**src/rtl/dispatch_queue.sv**
```systemverilog
// dispatch_queue: DEPTH-entry decode-to-EX FIFO with N_FU auxiliary-unit handshakes at the head
module dispatch_queue #(
  parameter int DATA_WIDTH = 160,
  parameter int DEPTH = 4,
  parameter int N_FU = 3,
  localparam int CW = $clog2(DEPTH + 1)
) (
  input  logic                  clk,
  input  logic                  reset,
  input  logic                  flush,
  input  logic                  valid_in,
  output logic                  ready_out,
  input  logic [DATA_WIDTH-1:0] data_in,
  input  logic [N_FU-1:0]       fu_sel_in,
  output logic                  valid_out,
  input  logic                  ready_in,
  output logic [DATA_WIDTH-1:0] data_out,
  output logic [N_FU-1:0]       valid_out_fu,
  input  logic [N_FU-1:0]       ready_in_fu,
  output logic [CW-1:0]         count
);
  localparam int PW = $clog2(DEPTH);
  logic [N_FU+DATA_WIDTH-1:0] mem [DEPTH];
  logic [PW-1:0] wr_ptr, rd_ptr;
  logic [N_FU-1:0] done, sel, pending;
  logic not_empty, push, pop;
  always_comb begin
    not_empty = count != '0;
    sel = mem[rd_ptr][N_FU+DATA_WIDTH-1:DATA_WIDTH];
    pending = sel & ~done;
    ready_out = count < CW'(DEPTH);
    data_out = not_empty ? mem[rd_ptr][DATA_WIDTH-1:0] : '0;
    valid_out_fu = (not_empty && !flush) ? pending : '0;
    valid_out = not_empty && !flush && pending == '0;
    push = valid_in && ready_out && !flush;
    pop = valid_out && ready_in;
  end
  always_ff @(posedge clk)
    if (push) mem[wr_ptr] <= {fu_sel_in, data_in};
  always_ff @(posedge clk) begin
    if (reset || flush) begin
      count <= '0;
      wr_ptr <= '0;
      rd_ptr <= '0;
      done <= '0;
    end else begin
      count <= count + CW'(push) - CW'(pop);
      if (push) wr_ptr <= wr_ptr + PW'(1);
      if (pop) rd_ptr <= rd_ptr + PW'(1);
      done <= pop ? '0 : done | (valid_out_fu & ready_in_fu);
    end
  end
endmodule
```
**config.mk**
```make
export PLATFORM = asap7
export DESIGN_NAME = dispatch_queue
export DESIGN_NICKNAME = d
export VERILOG_FILES = /design/src/rtl/dispatch_queue.sv
export SDC_FILE = /design/constraint.sdc
export NUM_CORES = 1
export LEC_CHECK = 0
export ABC_AREA = 0
export BUFFER_PORTS_ARGS = -buffer_cell BUFx3_ASAP7_75t_R
export CORE_MARGIN = 1.5
export CORE_UTILIZATION = 33
export CORNER = TC
export DETAILED_ROUTE_END_ITERATION = 10
export PLACE_DENSITY = 0.62
export SLEW_MARGIN = 5
export SYNTH_ARGS = -nofsm -noshare
export SYNTH_HDL_FRONTEND = slang
export SYNTH_SLANG_ARGS = --single-unit
```
**constraint.sdc**
```tcl
# times in ps, capacitances in fF
create_clock -name clk -period 360 [get_ports clk]
set_clock_uncertainty 15 [all_clocks]
set_input_delay 0 -clock clk [delete_from_list [all_inputs] [get_ports clk]]
set_output_delay 0 -clock clk [all_outputs]
set_load 10 [all_outputs]
```
==> qor.txt, run 1 <==
FLOORPLAN
-------------------------------------------------------------------------------------------------
Initial Utilization ................................................................        33.2%
Vert. Die Dim ......................................................................      39.1 um
Core Rows ..........................................................................          133
DIE WIDTH ..........................................................................      39.1 um
DIE AREA ........................................................................... 0.00153 mm^2
I/O pin count ......................................................................          339
Standard cell core area ............................................................ 0.00130 mm^2

DETAILED ROUTING
-------------------------------------------------------------------------------------------------
Sum of routed wire length over all layers ..........................................      11.3 mm
Initial DRC Count ..................................................................          764
ANT nets after route ...............................................................            0
Number of iterations in the first detailed-routing pass ............................            4
Total via count after detailed routing .............................................       34,478
Count of unresolved DRC violations after routing ...................................            0
Routed length per placed instance ..................................................      2.18 um
Vias/cell ..........................................................................         6.64

SYNTH
-------------------------------------------------------------------------------------------------
Gate Count Post-Synth ..............................................................        3,438
Total standard cell area after synthesis ...........................................     431 um^2
Synthesized netlist net count ......................................................        3,610
Warnings, synthesis ................................................................            1
Register bit total from synthesis ..................................................          664
Mean Syn Cell Area .................................................................   0.125 um^2
Number of distinct library cell variants in the gate-level netlist after synthesis .           23
Sequential element share of the synthesized area ...................................        44.9%

PLACEMENT
-------------------------------------------------------------------------------------------------
DP Cell Count ......................................................................        3,939
Placed wire-length estimate ........................................................      5.96 mm
Worst slack at placement ...........................................................     -21.2 ps
I/O Buffers ........................................................................          338
RD Place Congestion ................................................................        0.535

TIMING
-------------------------------------------------------------------------------------------------
Final worst-path setup slack .......................................................     -45.9 ps
Final setup fails ..................................................................          180
RSZ-0062 raised after global routing ...............................................         true
Worst slew pin tran ................................................................       157 ps
Top achievable clock speed .........................................................     2460 MHz
Final-report hold violation count ..................................................            0
Share of the clock period used by the worst path after layout ......................         113%
Min cycle time layout ..............................................................       406 ps
Final hold slack ...................................................................      5.75 ps
Max-Slew Margin vs Limit ...........................................................        50.8%
Setup TNS ..........................................................................     -5155 ps
Pins Over Slew Limit ...............................................................            0

LAYOUT
-------------------------------------------------------------------------------------------------
Commonest non-fill, non-tap cell in the layout .....................................        BUFx2
Number of standard cells in the layout, taps in and fillers out ....................        5,191
Post-layout net count ..............................................................        5,002
Post-synthesis to final-layout area growth .........................................        39.9%
Fraction of layout instances using a drive strength above 1 ........................        47.5%
Commonest cells after routing, fill and taps aside ................................. BUFx2, DFFHQNx1, NOR2x1
Antenna Cells ......................................................................            0

CTS
-------------------------------------------------------------------------------------------------
Total clock sinks ..................................................................          664
Max Root-Sink Buffers ..............................................................            3
Clock slew seen by the registers of the worst setup and hold paths .................        19 ps
TritonCTS clock tree ...............................................................        built
Cell at the root of the clock tree .................................................        BUFx8
Worst-Skew Late Latency ............................................................        99 ps
Clock buffers created by TritonCTS .................................................           39
H-tree levels ......................................................................            2

WORST SETUP PATH
-------------------------------------------------------------------------------------------------
Arrival time reported for the critical path endpoint ...............................       391 ps
Critical Path Source Type ..........................................................     register
Critical Path End Type .............................................................   output pin
Highest fanout seen on the critical path ...........................................            6
Data required, critical path .......................................................       345 ps
Critical Setup Path Class .......................................................... register to output pin

STATUS
-------------------------------------------------------------------------------------------------
Failing checks ..................................................................... negative setup slack
Outcome ............................................................................ complete, but fails checks

POWER
-------------------------------------------------------------------------------------------------
IR drop worst, VDD .................................................................      3.96 mV
Power density relative to cell area ................................................ 9800 mW/mm^2
Leakage ............................................................................       658 nW

GLOBAL ROUTING
-------------------------------------------------------------------------------------------------
Gr ovfl total ......................................................................            0
Maximum number of pins on one net before global-route repair .......................          161
First-pass GRT wire length .........................................................      15.9 mm
Via count of the first global-routing pass .........................................       30,085
Total routing usage reported by global routing .....................................        7.92%

RUN
-------------------------------------------------------------------------------------------------
Max capacitance violation total ....................................................            0

WORST HOLD PATH
-------------------------------------------------------------------------------------------------
Kind of path behind the tightest hold check ........................................ input port to register

[state kept, by name, indices dropped and copies added (netlist names), named ones only]
signal,cells
wr_ptr,2
mem,652
rd_ptr,2
count,3
done,3
[Yosys cell counts]
master / count / area share, %
OR3x1: 3 / 0.061
OR5x1: 1 / 0.027
OA211x2: 329 / 8.9
XNOR2x2: 2 / 0.074
OA21x2: 169 / 4.0
OR4x1: 1 / 0.024
INVx1: 339 / 3.4
OR2x2: 1 / 0.020
MAJx2: 1 / 0.030
OAI21x1: 1 / 0.027
AO21x1: 651 / 13
BUFx3: 51 / 1.0
AND2x2: 9 / 0.18
AND3x1: 7 / 0.14
FAx1: 1 / 0.047
NAND3x1: 1 / 0.037
NOR2x1: 653 / 13
DFFHQNx1: 664 / 45
XOR2x2: 1 / 0.037
BUFx2: 217 / 3.7
NAND2x1: 330 / 6.7
BUFx6f: 4 / 0.14
AOI21x1: 2 / 0.054
[area by class of cell]
| class | count | area [um^2] |
|---|---|---|
| well taps | 333 | 9.71 |
| multi-input cells | 2163 | 208 |
| clock inverters | 9 | 1.39 |
| inverters | 339 | 14.9 |
| clock buffers | 60 | 15.3 |
| repair buffers | 1623 | 161 |
| fillers | 5851 | 694 |
| flip-flops and latches | 664 | 194 |
[worst paths after layout]
path / start / end / slack [ps] / cells after the start
max: register / valid_out / -46 / 7
min: reset / count[2] / 6 / 9
max reg2reg: register / count[2] / -44 / 10
min reg2reg: rd_ptr[1] / register / 51 / 2
[worst max-delay path, cell delays in order, from the launching register on]
cell	delay (ps)
DFFHQNx3	89
BUFx3	33
OA211x2	34
OA21x2	27
BUFx3	19
OR5x1	49
INVx2	13
BUFx6f	23
[power breakdown]
part / switching (mW) / internal (mW) / total, mW
combinational: 0.464 / 0.795 / 1.26
clock: 0.806 / 0.899 / 1.71
sequential: 0.272 / 2.68 / 2.95
total: 1.54 / 4.37 / 5.91
[stage by stage]
step           utilization, %  power [mW]  cell area (um^2)
2_1_floorplan               -        3.82               431
3_3_place_gp             35.8        3.97               465
3_5_place_dp             35.8        3.98               465
4_1_cts                  43.3        5.85               562
5_1_grt                  46.5        6.08               603
6_report                 46.5        5.91               603
[metal layers]
| layer | up-vias | share of wire (%) | wire, um | global-route usage (%) |
|---|---|---|---|---|
| M7 | - | 0 | 0 | 0 |
| M6 | 0 | 0 | 0 | 0 |
| M5 | 0 | 2.8 | 316 | 1.83 |
| M4 | 260 | 9.5 | 1070 | 2.21 |
| M3 | 1728 | 48 | 5410 | 16.0 |
| M2 | 18482 | 40 | 4510 | 18.6 |
| M1 | 14008 | - | - | - |
[timing repair]
item | in CTS | in global routing
setup buffers | 19 | 17
resized for setup | 363 | 317
endpoints found under the setup margin | 166 | 231
cloned | 27 | 53
hold endpoints to repair | 664 | 172
pin swaps | 150 | 130
hold buffers | 812 | 258
[cells by family (layout without fill, tap and decap cells)]
logic type               after synthesis  count (layout)  synth area share, %
buffers and inverters                611            2031                 8.28
AO/OA/AOI/OAI                       1152            1152                 26.2
AND/OR/NAND/NOR                     1006            1006                 20.4
XOR/XNOR                               3               3                0.112
adder cells (fa/ha/maj)                2               2               0.0778
flip-flops                           664             664                 44.9
No activity file was read; power rests on OpenSTA's default activity.
==> run 2: changes to the inputs <==
--- a/config.mk
+++ b/config.mk
@@ -7,11 +7,13 @@
 export LEC_CHECK = 0
 export ABC_AREA = 0
 export BUFFER_PORTS_ARGS = -buffer_cell BUFx3_ASAP7_75t_R
+export CAP_MARGIN = 10
 export CORE_MARGIN = 1.5
-export CORE_UTILIZATION = 33
+export CORE_UTILIZATION = 54
 export CORNER = TC
 export DETAILED_ROUTE_END_ITERATION = 10
-export PLACE_DENSITY = 0.62
+export PLACE_DENSITY = 0.88
+export SKIP_CTS_REPAIR_TIMING = 1
 export SLEW_MARGIN = 5
 export SYNTH_ARGS = -nofsm -noshare
 export SYNTH_HDL_FRONTEND = slang
==> qor.txt, run 2 (same netlist as run 1, synthesis figures left out) <==
TIMING
---------------------------------------------------------------------------------
Final-report hold violation count ..................................          140   was 0
Final hold slack ...................................................     -86.2 ps   was 5.75 ps
Max-Slew Margin vs Limit ...........................................        64.2%   was 50.8%
Share of the clock period used by the worst path after layout ......         115%   was 113%
Final worst-path setup slack .......................................     -54.8 ps   was -45.9 ps
RSZ-0062 raised after global routing ...............................         true   unchanged
Worst slew pin tran ................................................       114 ps   was 157 ps
Top achievable clock speed .........................................     2410 MHz   was 2460 MHz
Min cycle time layout ..............................................       415 ps   was 406 ps
Final setup fails ..................................................          168   was 180
Pins Over Slew Limit ...............................................            0   unchanged

LAYOUT
---------------------------------------------------------------------------------
Layout Utilization .................................................        71.8%   was 46.5%
Largest regs ....................................................... mem (652), count (3), done (3)   unchanged
Post-layout net count ..............................................        4,721   was 5,002
Commonest non-fill, non-tap cell in the layout .....................        BUFx2   unchanged
Number of standard cells in the layout, taps in and fillers out ....        4,836   was 5,191
Antenna Cells ......................................................            0   unchanged
Post-synthesis to final-layout area growth .........................        32.0%   was 39.9%
Largest register FFs ...............................................          652   unchanged
Fraction of layout instances using a drive strength above 1 ........        43.2%   was 47.5%
Register with the most flip-flops ..................................          mem   unchanged
Commonest cells after routing, fill and taps aside ................. BUFx2, DFFHQNx1, NOR2x1   unchanged
Filler Cell Count ..................................................        2,737   was 5,851
Final standard cell area without fillers ...........................     569 um^2   was 603 um^2

WORST SETUP PATH
---------------------------------------------------------------------------------
Critical Path Source Type ..........................................     register   unchanged
Critical Setup Path Class .......................................... register to register   was register to output pin
Data required, critical path .......................................       422 ps   was 345 ps
Arrival time reported for the critical path endpoint ...............       477 ps   was 391 ps
Critical Path End Type .............................................     register   was output pin
Highest fanout seen on the critical path ...........................            6   unchanged

GLOBAL ROUTING
---------------------------------------------------------------------------------
Gr ovfl total ......................................................            0   unchanged
Total routing usage reported by global routing .....................        10.1%   was 7.92%
First-pass GRT wire length .........................................      13.1 mm   was 15.9 mm
Via count of the first global-routing pass .........................       25,976   was 30,085
Maximum number of pins on one net before global-route repair .......          169   was 161

DETAILED ROUTING
---------------------------------------------------------------------------------
Initial DRC Count ..................................................        1,038   was 764
M2 Routed Length ...................................................      3.62 mm   was 4.51 mm
Count of unresolved DRC violations after routing ...................            0   unchanged
Total via count after detailed routing .............................       36,109   was 34,478
Routed length per placed instance ..................................      2.53 um   was 2.18 um
ANT nets after route ...............................................            0   unchanged
Wire length on M4 ..................................................      1.63 mm   was 1.07 mm
Number of iterations in the first detailed-routing pass ............            4   unchanged
Sum of routed wire length over all layers ..........................      12.2 mm   was 11.3 mm
Vias/cell ..........................................................         7.47   was 6.64
M3 routed wirelength ...............................................      6.41 mm   was 5.41 mm

POWER
---------------------------------------------------------------------------------
IR drop worst, VDD .................................................      4.28 mV   was 3.96 mV
Total power draw ...................................................      5.83 mW   was 5.91 mW
Power density relative to cell area ................................ 10,200 mW/mm^2   was 9800 mW/mm^2
Leakage ............................................................       605 nW   was 658 nW

STATUS
---------------------------------------------------------------------------------
Outcome ............................................................ complete, but fails checks   unchanged
Failing checks ..................................................... negative hold slack, negative setup slack   was negative setup slack

FLOORPLAN
---------------------------------------------------------------------------------
Vert. Die Dim ......................................................      31.3 um   was 39.1 um
DIE AREA ...........................................................     977 um^2   was 0.00153 mm^2
Core Rows ..........................................................          104   was 133
Standard cell core area ............................................     793 um^2   was 0.00130 mm^2
DIE WIDTH ..........................................................      31.3 um   was 39.1 um
I/O pin count ......................................................          339   unchanged
Initial Utilization ................................................        54.4%   was 33.2%

CTS
---------------------------------------------------------------------------------
H-tree levels ......................................................            2   unchanged
Max Root-Sink Buffers ..............................................            3   unchanged
Clock slew seen by the registers of the worst setup and hold paths .        19 ps   about the same
Total clock sinks ..................................................          664   unchanged
Worst-Skew Late Latency ............................................        95 ps   was 99 ps
Cell at the root of the clock tree .................................        BUFx8   unchanged
TritonCTS clock tree ...............................................        built   unchanged
Clock buffers created by TritonCTS .................................           37   was 39

PLACEMENT
---------------------------------------------------------------------------------
Placed wire-length estimate ........................................      5.59 mm   was 5.96 mm
I/O Buffers ........................................................          338   unchanged
RD Place Congestion ................................................        0.551   was 0.535
DP Cell Count ......................................................        3,853   was 3,939
Instance area at placement .........................................     459 um^2   was 465 um^2

RUN
---------------------------------------------------------------------------------
Max capacitance violation total ....................................            0   unchanged

WORST HOLD PATH
---------------------------------------------------------------------------------
Min-Delay Startpoint ...............................................  data_in[74]   was reset
Kind of path behind the tightest hold check ........................ input port to register   unchanged

==> run 2: final timing paths <==
| path | to | slack [ps] | cells after the start |
|---|---|---|---|
| max | count[2] | -55 | 12 |
| min reg2reg | register | 52 | 2 |
| min | mem[2][74] | -86 | 2 |
| max reg2reg | count[2] | -55 | 12 |
==> run 2: layer usage <==
layer | vias to the layer above | part of all wire [%] | global-route usage (%)
M2 | 19105 | 30 | 23.1
M4 | 515 | 13 | 2.94
M5 | 0 | 4.7 | 2.98
M3 | 3045 | 52 | 20.2
M1 | 13444 | - | -
M6 | 0 | 0 | 0
M7 | - | 0 | 0
==> run 2: cell type report <==
cell class	count	area [um^2]	area share [%]
Clock inverter	7	0.948	0.167
Timing Repair Buffer	1344	132	23.2
Tap cell	261	7.61	1.34
Inverter	339	14.9	2.62
Multi-Input combinational cell	2163	205	36.0
Clock buffer	58	14.8	2.61
Sequential cell	664	194	34.0
==> run 2: stage by stage <==
stage,setup WS (ps),hold WS (ps),TNS (ps)
detailed placement,-22.4,8.52,-42.6
floorplan,-47.9,-10.3,-88.0
global route,-69.1,-93.9,-6648
CTS,-99.0,-96.9,-12986
global placement,-25.1,9.00,-44.3
finish,-54.8,-86.2,-4552
==> run 2: power breakdown <==
part | switching (mW) | total (mW) | internal (mW)
logic | 0.490 | 1.22 | 0.730
clock network | 0.783 | 1.65 | 0.869
registers | 0.282 | 2.96 | 2.67
total | 1.55 | 5.83 | 4.27
==> run 2: worst max-delay path: stages (launching register included) <==
cell,delay (ps)
DFFHQNx3,78
BUFx6f,26
BUFx3,18
NAND2x1,7
OA211x2,36
OA21x2,27
OR4x1,46
OR2x2,30
AOI21x1,17
FAx1,22
MAJx2,34
OR3x1,29
INVx1,11
